## config.mk

```make
export PLATFORM = ihp-sg13g2
export DESIGN_NAME = vga_pixel_shifter
export DESIGN_NICKNAME = d
export VERILOG_FILES = /design/src/rtl/vga_pkg.sv /design/src/rtl/vga_palette_mux.sv /design/src/rtl/vga_pixel_shifter.sv
export SDC_FILE = /design/constraint.sdc
export NUM_CORES = 1
export LEC_CHECK = 0
export ABC_AREA = 1
export ABC_CLOCK_PERIOD_IN_PS = 2029
export BUFFER_PORTS_ARGS = -buffer_cell sg13g2_buf_2
export CAP_MARGIN = 20
export CORE_AREA = 24 24 150 153
export CTS_CLUSTER_SIZE = 6
export DETAILED_ROUTE_END_ITERATION = 16
export DIE_AREA = 0 0 174 177
export GPL_TIMING_DRIVEN = 0
export MAX_ROUTING_LAYER = Metal4
export PLACE_DENSITY = 0.95
export SYNTH_ARGS = -nofsm -noshare
export SYNTH_HDL_FRONTEND = slang
export SYNTH_SLANG_ARGS = --single-unit
```

## constraint.sdc

```tcl
create_clock -name clk -period 2.03 [get_ports clk]
set_input_delay 0.1015 -clock clk [delete_from_list [all_inputs] [get_ports clk]]
set_output_delay 0.1015 -clock clk [all_outputs]
set_load 0.05 [all_outputs]
```

## src/rtl/vga_pkg.sv

```systemverilog
// ============================================================================
// Module  : vga_pkg
// Purpose : Shared constants, pixel-mode enum and palette slice helper for
//           the VGA pixel datapath.
// Revision: 1.0 - initial release
// ============================================================================
`default_nettype none

package vga_pkg;

  localparam int WORD_W            = 32;
  localparam int RGB_W             = 6;
  localparam int PAL_ENTRIES       = 4;
  localparam int PAL_W             = RGB_W * PAL_ENTRIES;
  localparam int PIX_PER_WORD_1BPP = 32;
  localparam int PIX_PER_WORD_2BPP = 16;
  // Must hold the value 32, hence one bit wider than log2(32).
  localparam int PIX_CNT_W         = 6;

  typedef enum logic {
    BPP_1 = 1'b0,
    BPP_2 = 1'b1
  } bpp_mode_e;

  function automatic logic [RGB_W-1:0] pal_entry(
    input logic [PAL_W-1:0] pal,
    input logic [1:0]       idx
  );
    return pal[idx*RGB_W +: RGB_W];
  endfunction

endpackage

`default_nettype wire

```

## src/rtl/vga_palette_mux.sv

```systemverilog
// ============================================================================
// Module  : vga_palette_mux
// Purpose : Combinational 4-entry RGB222 palette lookup.
// Revision: 1.0 - initial release
// ============================================================================
`default_nettype none

module vga_palette_mux
  import vga_pkg::*;
(
  input  logic [1:0]       index,
  input  logic [PAL_W-1:0] palette,
  output logic [RGB_W-1:0] rgb
);

  always_comb begin
    rgb = pal_entry(palette, index);
  end

endmodule

`default_nettype wire

```

## src/rtl/vga_pixel_shifter.sv

```systemverilog
// ============================================================================
// Module  : vga_pixel_shifter
// Purpose : Staging buffer, 1/2 bpp pixel shifter with horizontal scaling and
//           palette, registered RGB222 and syncs. Optional underrun episode
//           counter enabled by VGA_UNDERRUN_COUNT_EN.
// Revision: 1.0 - initial release
// ============================================================================
`default_nettype none

module vga_pixel_shifter
  import vga_pkg::*;
#(
  parameter int WORD_W  = 32,
  parameter int SCALE_W = 4
) (
  input  logic               clk,
  input  logic               rst_n,
  input  logic               blank_in,
  input  logic               hsync_in,
  input  logic               vsync_in,
  input  logic [WORD_W-1:0]  data_in,
  input  logic               data_we,
  output logic               data_req,
  input  logic               flush,
  input  logic               bpp2,
  input  logic [SCALE_W-1:0] scale,
  input  logic [23:0]        palette,
  input  logic               underrun_clr,
  output logic               underrun,
  output logic [5:0]         rgb,
  output logic               hsync_out,
  output logic               vsync_out
`ifdef VGA_UNDERRUN_COUNT_EN
  ,
  output logic [7:0]         underrun_count
`endif
);

  logic [WORD_W-1:0]    staging_q, staging_d;
  logic                 staging_valid_q, staging_valid_d;
  logic [WORD_W-1:0]    shift_q, shift_d;
  logic [PIX_CNT_W-1:0] pixels_left_q, pixels_left_d;
  bpp_mode_e            mode_q, mode_d;
  logic [SCALE_W-1:0]   scale_cnt_q, scale_cnt_d;
  logic [SCALE_W-1:0]   scale_q, scale_d;
  logic [RGB_W-1:0]     rgb_q, rgb_d;
  logic                 hsync_q, vsync_q;
  logic                 underrun_q, underrun_d;

  logic                 active;
  logic                 avail;
  logic                 empty;
  logic                 pix_end;
  logic                 drain_last;
  logic                 load;
  logic                 starved;
  logic [WORD_W-1:0]    load_word;
  logic [1:0]           pix_idx;
  logic [RGB_W-1:0]     pal_rgb;

  always_comb begin
    active     = !blank_in;
    avail      = staging_valid_q | data_we;
    empty      = (pixels_left_q == '0);
    pix_end    = (scale_cnt_q == scale_q);
    // Reloading on the final clock of the last pixel keeps words seamless.
    drain_last = active && !empty && pix_end && (pixels_left_q == PIX_CNT_W'(1));
    load       = avail && (empty || drain_last) && !flush;
    starved    = active && empty && !avail;
    load_word  = staging_valid_q ? staging_q : data_in;
    pix_idx    = (mode_q == BPP_2) ? shift_q[1:0] : {1'b0, shift_q[0]};
  end

  vga_palette_mux u_palette_mux (
    .index   (pix_idx),
    .palette (palette),
    .rgb     (pal_rgb)
  );

  always_comb begin
    staging_d       = staging_q;
    staging_valid_d = staging_valid_q;
    shift_d         = shift_q;
    pixels_left_d   = pixels_left_q;
    mode_d          = mode_q;
    scale_cnt_d     = '0;
    scale_d         = blank_in ? scale : scale_q;
    rgb_d           = '0;
    underrun_d      = underrun_q;

    if (active && !empty) begin
      rgb_d = pal_rgb;
      if (pix_end) begin
        shift_d       = (mode_q == BPP_2) ? (shift_q >> 2) : (shift_q >> 1);
        pixels_left_d = pixels_left_q - PIX_CNT_W'(1);
      end else begin
        scale_cnt_d = scale_cnt_q + SCALE_W'(1);
      end
    end

    if (load) begin
      shift_d       = load_word;
      mode_d        = bpp2 ? BPP_2 : BPP_1;
      pixels_left_d = bpp2 ? PIX_CNT_W'(PIX_PER_WORD_2BPP)
                           : PIX_CNT_W'(PIX_PER_WORD_1BPP);
      scale_cnt_d   = '0;
    end

    if (load && staging_valid_q) begin
      staging_valid_d = data_we;
      if (data_we) begin
        staging_d = data_in;
      end
    end else if (data_we && !load) begin
      staging_d       = data_in;
      staging_valid_d = 1'b1;
    end

    if (flush) begin
      pixels_left_d   = '0;
      staging_valid_d = 1'b0;
      scale_cnt_d     = '0;
    end

    if (starved) begin
      underrun_d = 1'b1;
    end else if (underrun_clr) begin
      underrun_d = 1'b0;
    end
  end

  always_ff @(posedge clk) begin
    if (!rst_n) begin
      staging_q       <= '0;
      staging_valid_q <= 1'b0;
      shift_q         <= '0;
      pixels_left_q   <= '0;
      mode_q          <= BPP_1;
      scale_cnt_q     <= '0;
      scale_q         <= '0;
      rgb_q           <= '0;
      hsync_q         <= 1'b0;
      vsync_q         <= 1'b0;
      underrun_q      <= 1'b0;
    end else begin
      staging_q       <= staging_d;
      staging_valid_q <= staging_valid_d;
      shift_q         <= shift_d;
      pixels_left_q   <= pixels_left_d;
      mode_q          <= mode_d;
      scale_cnt_q     <= scale_cnt_d;
      scale_q         <= scale_d;
      rgb_q           <= rgb_d;
      hsync_q         <= hsync_in;
      vsync_q         <= vsync_in;
      underrun_q      <= underrun_d;
    end
  end

`ifdef VGA_UNDERRUN_COUNT_EN
  logic       starved_q;
  logic [7:0] urun_cnt_q, urun_cnt_d;

  always_comb begin
    urun_cnt_d = urun_cnt_q;
    if (underrun_clr) begin
      urun_cnt_d = '0;
    end else if (starved && !starved_q && (urun_cnt_q != 8'hFF)) begin
      urun_cnt_d = urun_cnt_q + 8'd1;
    end
  end

  always_ff @(posedge clk) begin
    if (!rst_n) begin
      starved_q  <= 1'b0;
      urun_cnt_q <= '0;
    end else begin
      starved_q  <= starved;
      urun_cnt_q <= urun_cnt_d;
    end
  end

  assign underrun_count = urun_cnt_q;
`endif

  assign data_req  = !staging_valid_q;
  assign underrun  = underrun_q;
  assign rgb       = rgb_q;
  assign hsync_out = hsync_q;
  assign vsync_out = vsync_q;

endmodule

`default_nettype wire
```

Yosys cells after proc, flatten, opt, wreduce, memory -nomap -nowiden
Index checks and enable logic that the tools add are counted.
Operators by class
  bitwise gates (word level): 3
  multiply operators: 1
  reduce and logical (&&, ||, !) cells: 26
  shift-type cells: 1
  $add $sub $neg: 2
  multiplexer cells: 18
  eq/ne operators: 3
Operators with widths (count)
  $mux 32: 7
  $mux 31: 1
  $mux 6: 4
  $shiftx 24x6->6: 1
  $logic_and 1x1->1: 9
  $reduce_bool 2->1: 4
  $eq 6x1->1 const B: 1
  $logic_not 1->1: 6
  $logic_not 6->1: 1
  $reduce_and 2->1: 3
  $sub 6x1->6 const B: 1
  $mux 1: 5
  $reduce_or 5->1: 1
  $add 4x1->4 const B: 1
  $eq 4x4->1: 1
  $mul 2x2->4 const B: 1
  $mux 2: 1
  $ne 2x2->1 const B: 1
  $not 1->1: 2
  $reduce_or 2->1: 1
  $logic_or 1x1->1: 1
  $or 1x1->1: 1
Storage, ports and cells
  register bits: 89
  bits of input ports: 69
  output and inout bits: 10

Depth between registers and ports, before layout
Gate-level depths: netlist of the first run.
  word-level depth: 12
  gate-level depth with buffers: 13

Cells and area by module
From an unflattened synthesis of the first run, not the netlist that was laid out.
Second synthesis, totals
  cell total of the unflattened synthesis: 646
  area total of the unflattened synthesis: 9233.5 µm²
By module, submodules not included
  vga_pixel_shifter: cells an instance 588, sequential area each 4360.0 µm², area each 8705.5 µm², times used 1
  vga_palette_mux: cells an instance 58, sequential area each 0.0 µm², area each 528.0 µm², times used 1

Worst setup path before layout of the first run
No wires, ideal clock.
  path kind: register to register
  start: register scale_cnt_q[0]
  end: register shift_q[11]
  buffers on the path: 3
  setup time: 132 ps
  data required time: 1898 ps
  slack: 816 ps
  data arrival time: 1082 ps
  cell stages (with the launch flop): 12
  clock period less this slack: 1214 ps
  cell sequence: dfrbpq_1 -> xnor2_1 -> nand2_1 -> nor2_1 -> nand2_2 -> nand2_2 -> nand3_1 -> buf_2 -> buf_8 -> buf_8 -> o21ai_1 -> a21oi_2
On the way
  word-level cells in the longest chain between the ends: 8
Ends and longest elaborated chain
  from (decl): RTL line vga_pixel_shifter.sv:44  | logic [SCALE_W-1:0] scale_cnt_q, scale_cnt_d;
  from (signal assigned): RTL line vga_pixel_shifter.sv:151  | scale_cnt_q <= scale_cnt_d;
  $eq 4x4->1 (*): RTL line vga_pixel_shifter.sv:65  | pix_end = (scale_cnt_q == scale_q);
  $logic_and 1x1->1 (2 in a row): RTL line vga_pixel_shifter.sv:67  | drain_last = active && !empty && pix_end && (pixels_left_q == PIX_CNT_W'(1));
  $logic_or 1x1->1: RTL line vga_pixel_shifter.sv:68  | load = avail && (empty || drain_last) && !flush;
  $logic_and 1x1->1 (2 in a row): RTL line vga_pixel_shifter.sv:68
  $reduce_bool 2->1 (no source line)
  $reduce_and 2->1 (no source line)
  to (signal assigned): RTL line vga_pixel_shifter.sv:148  | shift_q <= shift_d;
  to (decl): RTL line vga_pixel_shifter.sv:41  | logic [WORD_W-1:0] shift_q, shift_d;
Every way passes the cells marked *; elsewhere a longest branch is shown, timed or not.
A chain may end at the register's enable or synchronous reset.

Final worst setup path of the first run
  start: register pixels_left_q[1]
  end: register staging_q[22]
On the way
  word-level cells in the longest chain between the ends: 12
Ends and longest elaborated chain
  from (decl): RTL line vga_pixel_shifter.sv:42  | logic [PIX_CNT_W-1:0] pixels_left_q, pixels_left_d;
  from (signal assigned): RTL line vga_pixel_shifter.sv:149  | pixels_left_q <= pixels_left_d;
  $logic_not 6->1: RTL line vga_pixel_shifter.sv:64  | empty = (pixels_left_q == '0);
  $logic_not 1->1: RTL line vga_pixel_shifter.sv:67
  $logic_and 1x1->1 (3 in a row): RTL line vga_pixel_shifter.sv:67
  $logic_or 1x1->1 (*): RTL line vga_pixel_shifter.sv:68
  $logic_and 1x1->1 (*) (2 in a row): RTL line vga_pixel_shifter.sv:68
  $logic_not 1->1: RTL line vga_pixel_shifter.sv:114  | end else if (data_we && !load) begin
  $logic_and 1x1->1: RTL line vga_pixel_shifter.sv:114
  $reduce_bool 2->1 (no source line)
  $reduce_and 2->1 (no source line)
  to (signal assigned): RTL line vga_pixel_shifter.sv:146  | staging_q <= staging_d;
  to (decl): RTL line vga_pixel_shifter.sv:39  | logic [WORD_W-1:0] staging_q, staging_d;
Marked as above.

==> flow_summary.toml, run 1 <==
[worst_setup_path]
critPathLaunchType = "register"
criticalPathCategory = "reg -> reg"
required_ps = 2230
cp_slowest_cell = "dfrbpq_1"
arrival_ps = 2070
cp_num_buf_inv = 4
cp_cell_sequence = "nor2_2 > nand2_2 > nor2_2 > nor2_2 > nand2_2 > nand2_2 > nand3_1 > nand2_1 > buf_8 > buf_1 > buf_4 > buf_1 > o21ai_1 > a21oi_1"
end_kind = "register"
path_delay_family = "simple AND/OR/NAND/NOR gates"
critPathMaxFanout = 8
max_stage_delay_ps = 220

[timing]
relSlewSlack_pct = 86.8
fin_crit_ps = 1870
worst_pin_slew_ps = 332
clock_skew_ps = 8.37
fanout_violations = 1
drv_slew = 0
fin_setup_tns_ps = 0
grt_setup_unrepaired = "no"
hold_violations = 0
fin_crit_sh_pct = 92.2
fmax_mhz = 534
setup_viol = 0

[cts]
cts_max_level = 4
path_clk_slew_ps = 40
cts_setup_buffers = 0
clock_path_buffers = 2
cts-root-buf = "buf_4"
numCtsBuffers = 17
cts_tree = "built"
clk_latency_ps = 340
cts_num_sinks = 89

[synth]
synth_area_per_cell_sq_um = 14.6
synth.area.top_cells = "dfrbpq_1 (46%), o21ai_1 (12%), nand2b_1 (7.0%), nand2_1 (6.5%), a21oi_1 (5.8%)"
synth_top_cell_by_area = "dfrbpq_1"
synth.distinct_cells = 27
synth_seq_cells = 89
yosysWarnings = 1
synthCells = 656
yosysSeqAreaShare_pct = 45.6
synth_area_sq_um = 9560
synth_top_area_share_pct = 45.6

[routing]
dr.pass1.iters = 5
postRouteAntennaNets = 0
via_count = 5535
drc = 0
wirelength_um = 23100
via_per_inst = 5.95
wire_per_inst_um = 24.8
drt_iter0_markers = 451

[layout]
drive_gt1_share_pct = 19.7
multi_input_area_sq_um = 4270
syn_to_final_growth_pct = 28.8
seqCellArea_sq_um = 4360
fin_nets = 994
diodes = 0
fillers = 579
fin_area_sq_um = 12300
finish.utilization_pct = 78.5

[die]
initial_utilization_pct = 60.9
tapCellCount = 0
dieWidth_um = 174
die_h_um = 177
rows = 33
ios = 79
die_area_sq_um = 30800
core_sq_um = 15700

[pwr]
p_per_area_nw_per_um2 = 356
p_leak_nw = 318
ir_drop_v = 0.00799

[outcome]
violations = "max-fanout violations"
status = "finished, violations left"

[place]
io_buffers = 76
dp_hpwl_um = 16800
gp_congestion = 0.676
place_area_sq_um = 11200

[global_routing]
grt_max_degree = 17
grt_usage_pct = 14.1
antenna_found_initial = 0
grt_pass1_vias = 5444
grt_remaining_overflow = 0
grt_pass1_wl_um = 36300

[job]
drv_cap = 0

[min_path]
hp-class = "in -> reg"
-- path summary, 6_finish.rpt --
path                    startpoint             to  slack (ps)  depth (start not counted)
setup reg to reg  pixels_left_q[1]  staging_q[22]         160                         14
hold reg to reg      staging_q[15]  staging_q[15]         300                          2
setup / recovery  pixels_left_q[1]  staging_q[22]         160                         14
hold / removal         data_in[12]  staging_q[12]          10                          3
-- stage by stage --
stage | total power, W | worst slack [ps] | hold WS [ps] | cells
after floorplan | 0.00306 | 816 | 185 | 744
after global placement | 0.00319 | 660 | 249 | 820
after detailed placement | 0.00326 | 184 | 254 | 865
after CTS | 0.00436 | 164 | 0.766 | 929
after global routing | 0.00453 | 7.21 | 1.64 | 930
final | 0.00438 | 158 | 13.9 | 930
-- cell type report --
type	instances	share of cell area [%]
Sequential cell	89	35.4
Multi-Input combinational cell	461	34.7
Timing Repair Buffer	162	13.7
Tie cell	89	5.24
Buffer	46	4.76
Clock buffer	17	3.18
Inverter	59	2.73
Clock inverter	7	0.309
-- metal layers --
metal	part of all wire, %	GRT usage [%]	wire (um)	vias up
Metal5	0	-	0	-
Metal4	8.6	0.875	1980	0
Metal3	39	14.0	9120	286
Metal2	52	27.3	12000	2582
Metal1	-	-	-	2667
-- cells in the mapped netlist, drive strengths merged --
| cell | number |
|---|---|
| a21o | 1 |
| a21oi | 90 |
| buf | 46 |
| dfrbpq | 89 |
| inv | 59 |
| nand2 | 120 |
| nand2b | 74 |
| nand3 | 13 |
| nand3b | 1 |
| nand4 | 1 |
| nor2 | 20 |
| nor2b | 2 |
| nor3 | 2 |
| nor4 | 1 |
| o21ai | 130 |
| tiehi | 1 |
| xnor2 | 5 |
| xor2 | 1 |
-- cells in the final DEF (no fill, tap or decap), drive strengths merged, types with 2 or more instances in the layout --
cell type,synthesis,layout
nor2,20,20
inv,59,66
nand3,13,13
dlygate4sd3,0,41
o21ai,130,130
buf,46,184
a21oi,90,90
nand2b,74,74
dfrbpq,89,89
xnor2,5,5
nor2b,2,2
nor3,2,2
nand2,120,120
tiehi,1,89
-- kinds of logic after synthesis --
logic type	after synthesis	share of synthesized area [%]
compound gates	221	22.7
xor+xnor	6	0.911
buf+inv	105	9.64
flops	89	45.6
other cells	1	0.0759
simple gates	234	21.1
-- repair_timing --
| item | 4_1_cts | 5_1_grt |
|---|---|---|
| setup endpoints to repair | 0 | 16 |
| hold endpoints to repair | 39 | 1 |
| hold buffers | 40 | 1 |
| gates resized for setup | 0 | 1 |
-- where the power goes --
part           switching, W  internal [W]
registers         0.0000512       0.00254
logic              0.000394      0.000327
clock network      0.000465      0.000605
total              0.000910       0.00347
-- flip-flops by register name, indices dropped and copies added, names as in the netlist --
signal,cells
shift_q,32
rgb,6
scale_cnt_q,4
staging_valid_q,1
staging_q,32
scale_q,4
hsync_out,1
pixels_left_q,6
mode_q,1
vsync_out,1
underrun,1
-- worst reg2reg max path, stage delays in order (launching register included) --
cell,delay [ps]
dfrbpq_1,220
nor2_2,70
nand2_2,50
nor2_2,60
nor2_2,100
nand2_2,130
nand2_2,80
nand3_1,80
nand2_1,90
buf_8,90
buf_1,200
buf_4,170
buf_1,180
o21ai_1,130
a21oi_1,100
Note: power is estimated with default switching activity, not from simulation.
==> run 2: changes to the inputs <==
MAX_ROUTING_LAYER = unset   (was Metal4)
==> run 2 against run 1 <==
Net effect: the run still ends with max-fanout violations unresolved; critical path depth unchanged; core utilization stayed put; routed wire length barely moved; clock skew down 1.0 ps; count of clock-buffer cells in the layout unchanged; critical path type unchanged; largest cell class unchanged; register-to-register slack lost 20 ps; die area unchanged.
==> flow_summary.toml, run 2 (synthesis results as in run 1) <==
[routing]
postRouteAntennaNets = 0
dr.pass1.iters = 5
wire_per_inst_um = 24.8
wirelength_um = 23100
drt_iter0_markers = 373
drc = 0
via_per_inst = 5.95
via_count = 5530

[min_path]
hp-class = "in -> reg"
min_from = "data_in[12]"

[worst_setup_path]
path_delay_family = "simple AND/OR/NAND/NOR gates"
crit_start = "pixels_left_q[1]"
cp_num_buf_inv = 4
cp_slowest_cell = "dfrbpq_1"
required_ps = 2230
cp_cell_sequence = "nor2_2 > nand2_2 > nor2_2 > nor2_2 > nand2_2 > nand2_2 > nand3_1 > nand2_1 > buf_8 > buf_1 > buf_4 > buf_1 > o21ai_1 > a21oi_1"
criticalPathCategory = "reg -> reg"
max_stage_delay_ps = 230
reg2reg_from = "pixels_left_q[1]"
critPathMaxFanout = 8
end_kind = "register"
critPathLaunchType = "register"
rrSetupSlack_ps = 140
arrival_ps = 2090

[global_routing]
grt_usage_pct = 10.1
grt_pass1_wl_um = 36100
grt_remaining_overflow = 0
grt_pass1_vias = 5416
antenna_found_initial = 0
grt_max_degree = 17

[timing]
hold_violations = 0
fin_crit_sh_pct = 93.2
worst_slack_ps = 138
drv_slew = 0
grt_setup_unrepaired = "no"
setup_viol = 0
relSlewSlack_pct = 87.0
worst_pin_slew_ps = 327
fmax_mhz = 529
fanout_violations = 1
clock_skew_ps = 7.32
fin_setup_tns_ps = 0
fin_crit_ps = 1890

[die]
core_sq_um = 15700
tapCellCount = 0
dieWidth_um = 174
die_h_um = 177
ios = 79
die_area_sq_um = 30800
rows = 33
initial_utilization_pct = 60.9

[cts]
numCtsBuffers = 17
path_clk_slew_ps = 40
cts_max_level = 4
cts-root-buf = "buf_4"
clock_path_buffers = 2
clk_latency_ps = 340
cts_tree = "built"
cts_num_sinks = 89

[outcome]
status = "finished, violations left"
violations = "max-fanout violations"

[layout]
diodes = 0
largestRegisters = "shift_q: 32 flops, staging_q: 32 flops"
drive_gt1_share_pct = 19.7
syn_to_final_growth_pct = 28.8
final_cell_mix = "o21ai_1 (130), dfrbpq_1 (89), tiehi (89), nand2_1 (85), buf_2 (83)"
fin_nets = 994
fillers = 579
layout_commonest_cell = "o21ai_1"

[place]
gp_congestion = 0.542
place_ws_ps = 184
dp_hpwl_um = 16800
io_buffers = 76

[job]
drv_cap = 0

[pwr]
ir_drop_v = 0.00795
p_leak_nw = 318
p_per_area_nw_per_um2 = 356
[run 2: cell counts in the layout (fill, tap and decap cells not counted)]
No cell type changed its count.
[run 2: final cells by class]
| class | instances | area [sq um] | share of cell area (%) |
|---|---|---|---|
| inverter | 59 | 336 | 2.73 |
| timing repair buffer | 162 | 1690 | 13.7 |
| tie | 89 | 646 | 5.24 |
| sequential | 89 | 4360 | 35.4 |
| clock buffer | 17 | 392 | 3.18 |
| buffer | 46 | 586 | 4.76 |
| multi-input combinational | 461 | 4270 | 34.7 |
| clock inverter | 7 | 38.1 | 0.309 |
[run 2: per-layer routing]
| layer | GRT usage [%] | up-vias | wire length, um |
|---|---|---|---|
| Metal5 | 0 | - | 87 |
| Metal1 | - | 2664 | - |
| Metal2 | 27.2 | 2567 | 12200 |
| Metal3 | 14.0 | 286 | 9060 |
| Metal4 | 1.01 | 13 | 1730 |
[run 2: per-stage QoR]
stage	total power [W]	hold WS (ps)	area, sq um	util (%)	instances
after floorplan	0.00306	185	10200	-	744
after global placement	0.00319	249	10900	69.4	820
after detailed placement	0.00326	254	11200	71.5	865
after CTS	0.00436	0.766	12300	78.4	929
after global routing	0.00453	1.64	12300	78.5	930
final	0.00438	15.6	12300	78.5	930
[run 2: tightest hold or removal path, delay by kind of cell]
family / cells / cell delay [ps]
AO/OA/AOI/OAI: 2 / 140
buffers and inverters: 1 / 70
[run 2: final timing paths]
kind | end | depth (start not counted)
worst max register to register | staging_q[22] | 14
worst max-delay path | staging_q[22] | 14
worst min-delay path | staging_q[12] | 3
worst min register to register | staging_q[15] | 2
[run 2: power breakdown]
| group | total, W | switching, W | internal (W) |
|---|---|---|---|
| Sequential | 0.00259 | 0.0000508 | 0.00254 |
| Clock | 0.00107 | 0.000464 | 0.000605 |
| Combinational | 0.000722 | 0.000395 | 0.000328 |
| Total | 0.00438 | 0.000910 | 0.00347 |
[run 2: repair_timing]
| item | 4_1_cts | 5_1_grt |
|---|---|---|
| gates resized for setup | 0 | 1 |
| setup endpoints to repair | 0 | 18 |
| setup buffers | 0 | 0 |
| hold buffers | 40 | 1 |
| endpoints found under the hold margin | 39 | 1 |
==> run 3: changes to the inputs <==
CORE_AREA = 24 24 127 181   (was 24 24 150 153)
DIE_AREA = 0 0 151 205   (was 0 0 174 177)
==> run 3 against run 2 <==
Net effect: critical path depth did not move; first-iteration DRC count is 46% higher; the flow still finishes with violations (max-fanout violations); clock power up 63%; register-to-register slack improved by 60 ps.
==> flow_summary.toml, run 3 (synthesis results as in run 1) <==
[timing]
clock_skew_ps = 5.29
setup_viol = 0
worst_slack_ps = 182
worst_pin_slew_ps = 329
drv_slew = 0
hold_violations = 0
grt_setup_unrepaired = "no"
fanout_violations = 1
fin_crit_ps = 1850
fin_setup_tns_ps = 0
fmax_mhz = 541
fin_crit_sh_pct = 91.0
relSlewSlack_pct = 86.9

[global_routing]
grt_pass1_wl_um = 35000
antenna_found_initial = 0
grt_usage_pct = 10.2
grt_remaining_overflow = 0
grt_max_degree = 17
grt_pass1_vias = 5194

[routing]
via_count = 5338
drc = 0
via_per_inst = 5.96
wl_metal4_um = 2110
wl_metal3_um = 7900
wirelength_um = 22500
metal2_length_um = 12500
postRouteAntennaNets = 0
wire_per_inst_um = 25.1
drt_iter0_markers = 545
dr.pass1.iters = 4
top_layer = "Metal5"

[pwr]
comb_power_share_pct = 13.5
p_leak_nw = 307
switching_share_pct = 19.8
p_seq_share_pct = 51.7
pwr-share-clk_pct = 34.7
ir_drop_v = 0.00596
p_switching_w = 0.000992
p_int_w = 0.00403
p_per_area_nw_per_um2 = 414

[outcome]
violations = "max-fanout violations"
status = "finished, violations left"

[layout]
drive_gt1_share_pct = 20.5
layout_commonest_cell = "o21ai_1"
fin_nets = 960
largestRegisters = "shift_q: 32 flops, staging_q: 32 flops"
diodes = 0
syn_to_final_growth_pct = 26.8
final_cell_mix = "o21ai_1 (130), dfrbpq_1 (89), tiehi (89), nand2_1 (85), buf_2 (84)"

[die]
rows = 40
tapCellCount = 0
die_h_um = 205
dieWidth_um = 151
core_sq_um = 15500
initial_utilization_pct = 61.6
die_area_sq_um = 31000
ios = 79

[place]
dp_hpwl_um = 17100
place_ws_ps = 175
gp_congestion = 0.530
io_buffers = 76

[min_path]
hp-class = "in -> reg"

[worst_setup_path]
end_kind = "register"
required_ps = 2200
arrival_ps = 2020
critPathLaunchType = "input port"
criticalPathCategory = "in -> reg"
critPathMaxFanout = 8

[cts]
clock_path_buffers = 2
cts_setup_buffers = 0
clk_latency_ps = 300
numCtsBuffers = 17
cts_max_level = 4
cts_num_sinks = 89
cts_tree = "built"
path_clk_slew_ps = 30
cts-root-buf = "buf_8"

[job]
drv_cap = 0
run 3: cell types whose count changed in the layout (fill, tap and decap cells not counted), sizes merged:
cell | previous run | this run
dlygate4sd3 | 41 | 7
run 3: critical path, stage by stage:
cell and delay, ps:
dlygate4sd3_1 360, buf_2 90, buf_1 150, nor2_2 130, nand2_2 130, nand2_2 80, nand3_1 80, nand2_1 110
buf_8 100, buf_2 150, buf_4 140, buf_1 200, o21ai_1 110, a21oi_1 70
run 3: what timing repair did:
| item | 4_1_cts | 5_1_grt |
|---|---|---|
| hold buffers | 7 | 0 |
| hold endpoints to repair | 6 | 0 |
| gates resized for setup | 0 | 2 |
| setup endpoints to repair | 0 | 28 |
run 3: final timing paths:
kind	start	to	slack, ps	cells after the start
max reg2reg	pixels_left_q[1]	shift_q[14]	200	15
min	data_in[14]	staging_q[14]	20	3
max	blank_in	staging_q[25]	180	14
min reg2reg	staging_q[9]	staging_q[9]	290	2
run 3: layout make-up:
type	instances	area (sq um)
flip-flops and latches	89	4360
multi-input cells	461	4270
fillers	633	3410
repair buffers	128	1130
clock buffers	17	749
tie cells	89	646
plain buffers	46	586
inverters	59	336
clock inverters	7	38.1
run 3: power groups by stage:
stage                     clock [W]  sequential, W  combinational [W]
after floorplan                   0        0.00261           0.000447
after global placement            0        0.00261           0.000585
after detailed placement          0        0.00262           0.000642
after CTS                   0.00177        0.00260           0.000664
after global routing        0.00183        0.00261           0.000740
final                       0.00174        0.00260           0.000679
run 3: per-layer routing:
metal / vias to the layer above / global-route usage, %
Metal1: 2599 / -
Metal2: 2393 / 29.2
Metal3: 344 / 12.7
Metal4: 2 / 0.685
Metal5: - / 0
run 3: metrics by stage:
step           total power, W  instances  cell area, sq um  util [%]  hold slack, ps
2_1_floorplan         0.00306        744             10200         -             185
3_3_place_gp          0.00319        820             10900      70.1             252
3_5_place_dp          0.00326        865             11200      72.2             254
4_1_cts               0.00503        896             12100      78.0            2.67
5_1_grt               0.00518        896             12100      78.0            3.01
6_report              0.00502        896             12100      78.0            24.3
